## src/rtl/ipu_pkg.sv

```systemverilog
// Shared types and constants for the merge scheduler: FSM state encoding,
// requester port indices, select token width and small port-index helpers.
// No ports; imported by merge_scheduler and rr_pick3.
package ipu_pkg;

  localparam int SEL_W = 2;

  localparam logic [1:0] PORT_IN1  = 2'd0;
  localparam logic [1:0] PORT_IN2  = 2'd1;
  localparam logic [1:0] PORT_CORE = 2'd2;

  typedef enum logic [1:0] {
    ST_IDLE  = 2'd0,
    ST_OFFER = 2'd1,
    ST_XFER  = 2'd2
  } state_t;

  // Next port in round-robin order, wrapping core back to input1.
  function automatic logic [1:0] next_port(input logic [1:0] p);
    return (p == PORT_CORE) ? PORT_IN1 : p + 2'd1;
  endfunction

  // Index of a one-hot 3-bit grant; an empty vector maps to input1.
  function automatic logic [1:0] onehot_to_port(input logic [2:0] oh);
    logic [1:0] p;
    p = PORT_IN1;
    if (oh[2]) p = PORT_CORE;
    else if (oh[1]) p = PORT_IN2;
    return p;
  endfunction

endpackage

```

## src/rtl/merge_scheduler_rr_pick3.sv

```systemverilog
// Combinational 3-way round-robin picker with core override.
// Zero latency; no backpressure (pure function of req/ptr/core_prio).
// Ports: req (3 requests), ptr (search start port), core_prio, win (one-hot).
module rr_pick3
  import ipu_pkg::*;
(
  input  logic [2:0] req,
  input  logic [1:0] ptr,
  input  logic       core_prio,
  output logic [2:0] win
);

  logic [1:0] idx;
  logic       found;

  always_comb begin
    win   = '0;
    found = 1'b0;
    idx   = ptr;
    if (core_prio && req[PORT_CORE]) begin
      win[PORT_CORE] = 1'b1;
    end else begin
      // Walk the three ports starting at ptr; first requester wins.
      for (int i = 0; i < 3; i++) begin
        if (!found && req[idx]) begin
          win[idx] = 1'b1;
          found    = 1'b1;
        end
        idx = next_port(idx);
      end
    end
  end

endmodule

```

## src/rtl/merge_scheduler.sv

```systemverilog
// Grants one of three requesters, offers its select token to the merge and
// waits for the merge to deliver (done) or for the XFER watchdog to expire.
// Latency: grant/token visible 1 cycle after a request is seen in IDLE.
// Backpressure: token held (OFFER) until sel_ready; grant held until done.
// Ports: clk, rst_n, req[2:0], core_prio -> gnt[2:0], sel_valid, sel,
//        sel_ready, done -> busy, timeout_err (sticky), gnt_cnt (3 counters).
module merge_scheduler #(
  parameter int SEL_W   = ipu_pkg::SEL_W,
  parameter int TIMEOUT = 64,
  parameter int CNT_W   = 16
) (
  input  logic               clk,
  input  logic               rst_n,
  input  logic [2:0]         req,
  input  logic               core_prio,
  output logic [2:0]         gnt,
  output logic               sel_valid,
  output logic [SEL_W-1:0]   sel,
  input  logic               sel_ready,
  input  logic               done,
  output logic               busy,
  output logic               timeout_err,
  output logic [3*CNT_W-1:0] gnt_cnt
);

  import ipu_pkg::*;

  localparam int WD_W = 16;

  state_t            state;
  logic [1:0]        ptr;
  logic [1:0]        cur;
  logic [WD_W-1:0]   wd;
  logic [CNT_W-1:0]  cnt [3];
  logic [2:0]        win;
  logic [1:0]        win_port;

  rr_pick3 u_pick (
    .req       (req),
    .ptr       (ptr),
    .core_prio (core_prio),
    .win       (win)
  );

  assign win_port = onehot_to_port(win);
  assign gnt_cnt  = {cnt[2], cnt[1], cnt[0]};

  always_ff @(posedge clk or negedge rst_n) begin
    if (!rst_n) begin
      state       <= ST_IDLE;
      ptr         <= PORT_IN1;
      cur         <= PORT_IN1;
      wd          <= '0;
      gnt         <= '0;
      sel_valid   <= 1'b0;
      sel         <= '0;
      busy        <= 1'b0;
      timeout_err <= 1'b0;
      for (int i = 0; i < 3; i++) cnt[i] <= '0;
    end else begin
      case (state)
        ST_IDLE: begin
          if (|req) begin
            state     <= ST_OFFER;
            gnt       <= win;
            cur       <= win_port;
            sel       <= SEL_W'(win_port);
            sel_valid <= 1'b1;
            busy      <= 1'b1;
          end
        end
        // Offer is never withdrawn, even if the requester drops req.
        ST_OFFER: begin
          if (sel_ready) begin
            state     <= ST_XFER;
            sel_valid <= 1'b0;
            wd        <= '0;
          end
        end
        ST_XFER: begin
          if (done) begin
            for (int i = 0; i < 3; i++) begin
              if (gnt[i]) cnt[i] <= cnt[i] + 1'b1;
            end
            ptr   <= next_port(cur);
            state <= ST_IDLE;
            gnt   <= '0;
            busy  <= 1'b0;
          end else if (wd == WD_W'(TIMEOUT - 1)) begin
            // Abort: rotate fairness as if completed, but count nothing.
            timeout_err <= 1'b1;
            ptr         <= next_port(cur);
            state       <= ST_IDLE;
            gnt         <= '0;
            busy        <= 1'b0;
          end else begin
            wd <= wd + 1'b1;
          end
        end
        default: state <= ST_IDLE;
      endcase
    end
  end

endmodule
```

## config.mk

```make
export PLATFORM = ihp-sg13g2
export DESIGN_NAME = merge_scheduler
export DESIGN_NICKNAME = d
export VERILOG_FILES = /design/src/rtl/ipu_pkg.sv /design/src/rtl/merge_scheduler_rr_pick3.sv /design/src/rtl/merge_scheduler.sv
export SDC_FILE = /design/constraint.sdc
export NUM_CORES = 1
export LEC_CHECK = 0
export ABC_AREA = 1
export BUFFER_PORTS_ARGS = -buffer_cell sg13g2_buf_2
export CAP_MARGIN = 20
export CORE_MARGIN = 22
export CORE_UTILIZATION = 57
export CTS_BUF_LIST = sg13g2_buf_8
export DETAILED_ROUTE_END_ITERATION = 8
export PLACE_DENSITY = 0.94
export SYNTH_ARGS = -nofsm -noshare
export SYNTH_HDL_FRONTEND = slang
export SYNTH_SLANG_ARGS = --single-unit
```

## constraint.sdc

```tcl
create_clock -name clk -period 1.8 [get_ports clk]
set_input_delay 0.18 -clock clk [delete_from_list [all_inputs] [get_ports clk]]
set_output_delay 0.18 -clock clk [all_outputs]
set_load 0.02 [all_outputs]
```

# After elaboration in Yosys (flattened, before gate mapping)
# Index checks and enable logic that the tools add are counted.
[word_totals] wordCells=111 ff_bits=76 output_inout_bits=56 input_bits=8
[classes] mux=49 reduce_logical=24 n_addsub=7 bitwise_logic=3 eq_ne=11 order_cmp=6
[op_table] operator="adder 16 x 1 -> 16 bit, second input constant" count=4
[op_table] operator="2-to-1 mux 16 bit" count=3
[op_table] operator="one-hot mux 16 bit (2 select lines)" count=1
[op_table] operator="2-to-1 mux 3 bit" count=8
[op_table] operator="2-to-1 mux 2 bit" count=11
[op_table] operator="AND reduction 3 bit" count=7
[op_table] operator="equality test 16 x 6 -> 1 bit, second input constant" count=1
[op_table] operator="2-to-1 mux 1 bit" count=16
[op_table] operator="< comparator 2 x 3 -> 1 bit, second input constant" count=3
[op_table] operator="equality test 2 bit, second input constant" count=4
[op_table] operator="!= test 2 bit, second input constant" count=4
[op_table] operator="nonzero test 2 bit" count=4
[op_table] operator="adder 2 x 1 -> 2 bit, second input constant" count=3
[op_table] operator="binary-select mux 1 bit (select 2 bit)" count=3
[op_table] operator="demux 1 bit (select 2 bit)" count=3
[op_table] operator="greater-or-equal comparator 2 x 1 -> 1 bit, second input constant" count=3
[op_table] operator="logical AND 1 bit" count=6
[op_table] operator="bitwise OR 3 bit" count=2
[op_table] operator="one-hot mux 2 bit (3 select lines)" count=1
[op_table] operator="one-hot mux 3 bit (2 select lines)" count=1
[op_table] operator="one-hot mux 1 bit (2 select lines)" count=2
[op_table] operator="AND reduction 2 bit" count=2
[op_table] operator="AND reduction 4 bit" count=1
[op_table] operator="!= test 3 bit, second input constant" count=1
[op_table] operator="5 further kinds" count=6

# Depth between registers and ports, before layout
[depth] word_depth=14 depth_mapped=15 mapped_depth_nobuf=14

# By module
# A second synthesis with hierarchy kept.
[hier_totals] hier_cells=380 area_unflattened_um2=6519.1
[by_module_without_submodules] module="merge_scheduler" n_inst=1 area_per_inst_um2=6214.3 seq_area_each_um2=3723.1 cells_each=345
[by_module_without_submodules] module="rr_pick3" n_inst=1 area_per_inst_um2=304.8 seq_area_each_um2=0.0 cells_each=35

# Worst setup path before layout
# No wires, ideal clock.
[synth_path] path_kind="register -> register" start="register cnt (netlist bit gnt_cnt[16])" end="register cnt (netlist bit gnt_cnt[31])" path_slack_ps=371 path_stages_with_launch=9 arrival_time_ps=1309 setup_ps=119 required_ps=1681 path_buffers=0 synth_period_minus_slack_ps=1429 path_cell_list="dfrbpq_1 -> nand2_1 -> nor3_1 -> nand4_1 -> nor3_2 -> nand4_1 -> nor3_2 -> nand4_1 -> nand2_1"
[synth_between] elab_chain_len=1
[synth_lines] element="start, declared" line_no="merge_scheduler.sv:34" rtl="logic [CNT_W-1:0] cnt [3];"
[synth_lines] element="start signal, assigned by index" line_no="merge_scheduler.sv:83" rtl="if (gnt[i]) cnt[i] <= cnt[i] + 1'b1;"
[synth_lines] element="adder 16 x 1 -> 16 bit" line_no="merge_scheduler.sv:83"
# Every way passes these cells.
# A chain may end at the register's enable or synchronous reset.

# Worst setup path after layout
[layout_path] start="register state[0]" end="register cnt (netlist bit gnt_cnt[15])"
[layout_between] elab_chain_len=2
[layout_lines] element="start, declared" line_no="merge_scheduler.sv:30" rtl="state_t state;"
[layout_lines] element="start signal, assigned" line_no="merge_scheduler.sv:50" rtl="state <= ST_IDLE;"
[layout_lines] element="start signal, assigned" line_no="merge_scheduler.sv:64" rtl="state <= ST_OFFER;"
[layout_lines] element="start signal, assigned" line_no="merge_scheduler.sv:75" rtl="state <= ST_XFER;"
[layout_lines] element="equality test 2 bit" line_no="merge_scheduler.sv:61" rtl="case (state)"
[layout_lines] element="AND reduction 3 bit (no source line)"
# Every way passes these cells.

==> flow_metrics.env <==
export IMPL_outcome="finished, violations left"
export IMPL_failed_checks="max-fanout violations"
export IMPL_syn2layout_area_growth_pct=18.8
export IMPL_worstPathCellList="inv_4 > nand3_1 > buf_2 > nor2_2 > nand3_1 > nor3_2 > nand4_1 > nor3_2 > nand4_1 > nand2_1 > nand2_1"
export IMPL_cts_tree="done"
export IMPL_drv_fanout=1
export IMPL_grt_overflow=0
export IMPL_cts_buffers=17
export IMPL_crit_buf_inv=2
export IMPL_cts_root_buf="buf_8"
export IMPL_finalSetupTns_ns=0
export IMPL_antenna_found_initial=0
export IMPL_core_region_area_sq_um=10700
export IMPL_place_ws_ns=0.0920
export IMPL_syn_num_nets=368
export IMPL_period_share_pct=92.5
export IMPL_ys_seq_elements=76
export IMPL_hold_path_class="primary input to asynchronous set/reset pin"
export IMPL_synth_xor_xnor_area_share_pct=7.56
export IMPL_clock_sinks=76
export IMPL_drive_gt1_share_pct=22.2
export IMPL_grt_pass1_vias=2901
export IMPL_die_x_um=149
export IMPL_grt_pass1_wl_mm=18.3
export IMPL_postCtsHoldBufs=0
export IMPL_muxShareOfSynthArea_pct=0
export IMPL_post_synth_and_or_nand_nor_area_fraction_pct=22.1
export IMPL_dieHeight_um=149
export IMPL_vias=2851
export IMPL_mostFrequentLayoutCells="76 x dfrbpq_1, 65 x buf_2, 58 x inv_1"
export IMPL_r2r_slack_ns=0.14
export IMPL_finalHoldViolCount=0
export IMPL_cp_end_kind="flop"
export IMPL_pin_count=64
export IMPL_worst_path_stages=11
export IMPL_dpl_hpwl_mm=8.94
export IMPL_metal4_usage_pct=0.273
export IMPL_crit_family="simple AND/OR/NAND/NOR gates"
export IMPL_timing_rr_start="state[0]$_DFFE_PN0P_"
export IMPL_r2r_end="gnt_cnt[15]$_DFFE_PN0P_"
export IMPL_netlist_area_sq_um=6330
export IMPL_port_buffers=63
export IMPL_vias_per_cell=6.04
export IMPL_finalPower_uw=4410
export IMPL_dr_pass1_iters=4
export IMPL_critical_path_class="flop to flop"
export IMPL_grt_use_metal3_pct=10.9
export IMPL_grt_max_degree=17
export IMPL_ir_worst_vdd_uv=7250
export IMPL_fin_crit_ns=1.66
export IMPL_gp_congestion=0.535
export IMPL_skew_ns=0.00415
export IMPL_yosysWarningCount=1
export IMPL_syn_avg_cell_area_sq_um=17.6
export IMPL_die_area_sq_um=22300
export IMPL_initial_core_util_pct=59.0
export IMPL_rr_worst_depth=11
export IMPL_layout_setup_ws_ns=0.136
export IMPL_yosysSeqAreaShare_pct=58.8
export IMPL_rows=27
export IMPL_detail_route_antenna_nets=0
export IMPL_nWellTaps=0
export IMPL_diodes=0
export IMPL_worstSetupStartpointType="flop"
export IMPL_path_max_fanout=7
export IMPL_layout_commonest_cell="dfrbpq_1"
export IMPL_setup_violations=0
export IMPL_top_usage_layer="Metal2"
export IMPL_wl_per_cell_um=25.0
export IMPL_drv_cap=0
export IMPL_synth_compound_area_share_pct=6.27
export IMPL_finalNetCount=478
export IMPL_clock_path_buffers=2
export IMPL_p_per_area_nw_per_um2=586
export IMPL_worst_slew_pin_slew_ns=0.425
export IMPL_cp_required_ns=1.91
export IMPL_p_leak_uw=0.249
export IMPL_synth_area_leader_cell="dfrbpq_1"
export IMPL_max_stage_delay_ns=0.24
export IMPL_fmax_mhz=601
export IMPL_wl_mm=11.8
export IMPL_synth_area_leaders="dfrbpq_1 59%, xnor2_1 5.3%, inv_1 4.6%"
export IMPL_crit_path_end="gnt_cnt[15]$_DFFE_PN0P_"
export IMPL_crit_slowest_cell="nand4_1"
export IMPL_critPathLaunch="state[0]$_DFFE_PN0P_"
export IMPL_h_tree_depth=4
export IMPL_clkLatencyLatePin_ns=0.22
export IMPL_grtUsageTotal_pct=7.40
export IMPL_synth_top_area_share_pct=58.8
export IMPL_synth_comb_area_leader="simple AND/OR/NAND/NOR gates"
export IMPL_path_clk_slew_ns=0.03
export IMPL_synthCells=360
export IMPL_synth_cell_types=28
export IMPL_arrival_ns=1.77
export IMPL_slew_viol_final=0
export IMPL_grt_use_metal2_pct=19.5
export IMPL_fillerInstances=484
export IMPL_drc=0
export IMPL_slew_headroom_pct=83.0
export IMPL_dr_first_iter_drc_count=123
-- cell usage after synthesis --
library cell and number:
inv_4 1, nand2_1 29, nor2_2 5, nor3_1 12, nor3_2 9, nand2_2 4
dfrbpq_1 76, or4_1 1, inv_1 54, xor2_1 10, a221oi_1 1, inv_2 2
a21o_1 1, nor2b_1 9, buf_4 1, nor2_1 28, nor2b_2 2, xnor2_1 23
nand4_1 15, nand2b_1 4, nand3_1 27, nor4_1 1, and3_1 1, a22oi_1 4
o21ai_1 14, and2_1 2, a21oi_1 22, nand3b_1 2
-- worst register-to-register path, stage by stage (launching register included) --
cell      delay (ns)
dfrbpq_1        0.22
inv_4           0.04
nand3_1         0.07
buf_2           0.14
nor2_2          0.11
nand3_1         0.19
nor3_2          0.13
nand4_1         0.24
nor3_2          0.16
nand4_1         0.15
nand2_1         0.06
nand2_1         0.05
-- through the flow --
step	utilization (%)	area, sq um	hold slack (ns)	std cells
floorplan	-	6330	0.264	360
global placement	65.7	7050	0.273	444
detailed placement	65.7	7050	0.275	444
CTS	69.7	7470	0.182	465
global route	70.2	7530	0.190	472
finish	70.2	7530	0.193	472
-- metal layers --
metal | vias to the layer above | wire (um)
Metal5 | - | 0
Metal2 | 1284 | 6470
Metal1 | 1471 | -
Metal3 | 96 | 4870
Metal4 | 0 | 473
-- registers in the layout, summed over array words and instances (netlist names) --
signal / count
ptr: 2
sel_valid: 1
busy: 1
state: 2
wd: 16
gnt_cnt: 48
timeout_err: 1
cur: 2
gnt: 3
-- layout make-up --
cell class / count / area [sq um] / share of cell area [%]
sequential: 76 / 3720 / 49.5
multi-input combinational: 226 / 2280 / 30.2
timing repair buffer: 92 / 786 / 10.4
clock buffer: 17 / 401 / 5.33
inverter: 57 / 319 / 4.24
clock inverter: 4 / 21.8 / 0.289
-- worst min-delay path by stage --
stage | end | slack (ns) | depth (start not counted)
2_1_floorplan | wd[4]$_DFFE_PN0P_ | 0.26 | 2
3_3_place_gp | timeout_err$_DFFE_PN0P_ | 0.27 | 1
3_5_place_dp | timeout_err$_DFFE_PN0P_ | 0.27 | 1
4_1_cts | state[0]$_DFFE_PN0P_ | 0.18 | 4
5_1_grt | cur[1]$_DFFE_PN0P_ | 0.19 | 1
6_report | cur[1]$_DFFE_PN0P_ | 0.19 | 1
-- where the power goes --
part,total [uW],internal [uW],switching [uW]
clock network,1120,692,431
logic,631,213,418
registers,2660,2550,106
total,4410,3460,956
-- logic make-up (layout without fill, tap and decap cells) --
kind of cell / count (synthesis) / in the layout
buffers and inverters: 58 / 170
XOR/XNOR: 33 / 33
AND/OR/NAND/NOR: 151 / 151
flip-flops: 76 / 76
AO/OA/AOI/OAI: 42 / 42
-- repair_timing --
item,in CTS,in global routing
setup buffers,0,7
endpoints found under the setup margin,0,5
gates resized for setup,0,1
Power figures use the tool's default switching activity.
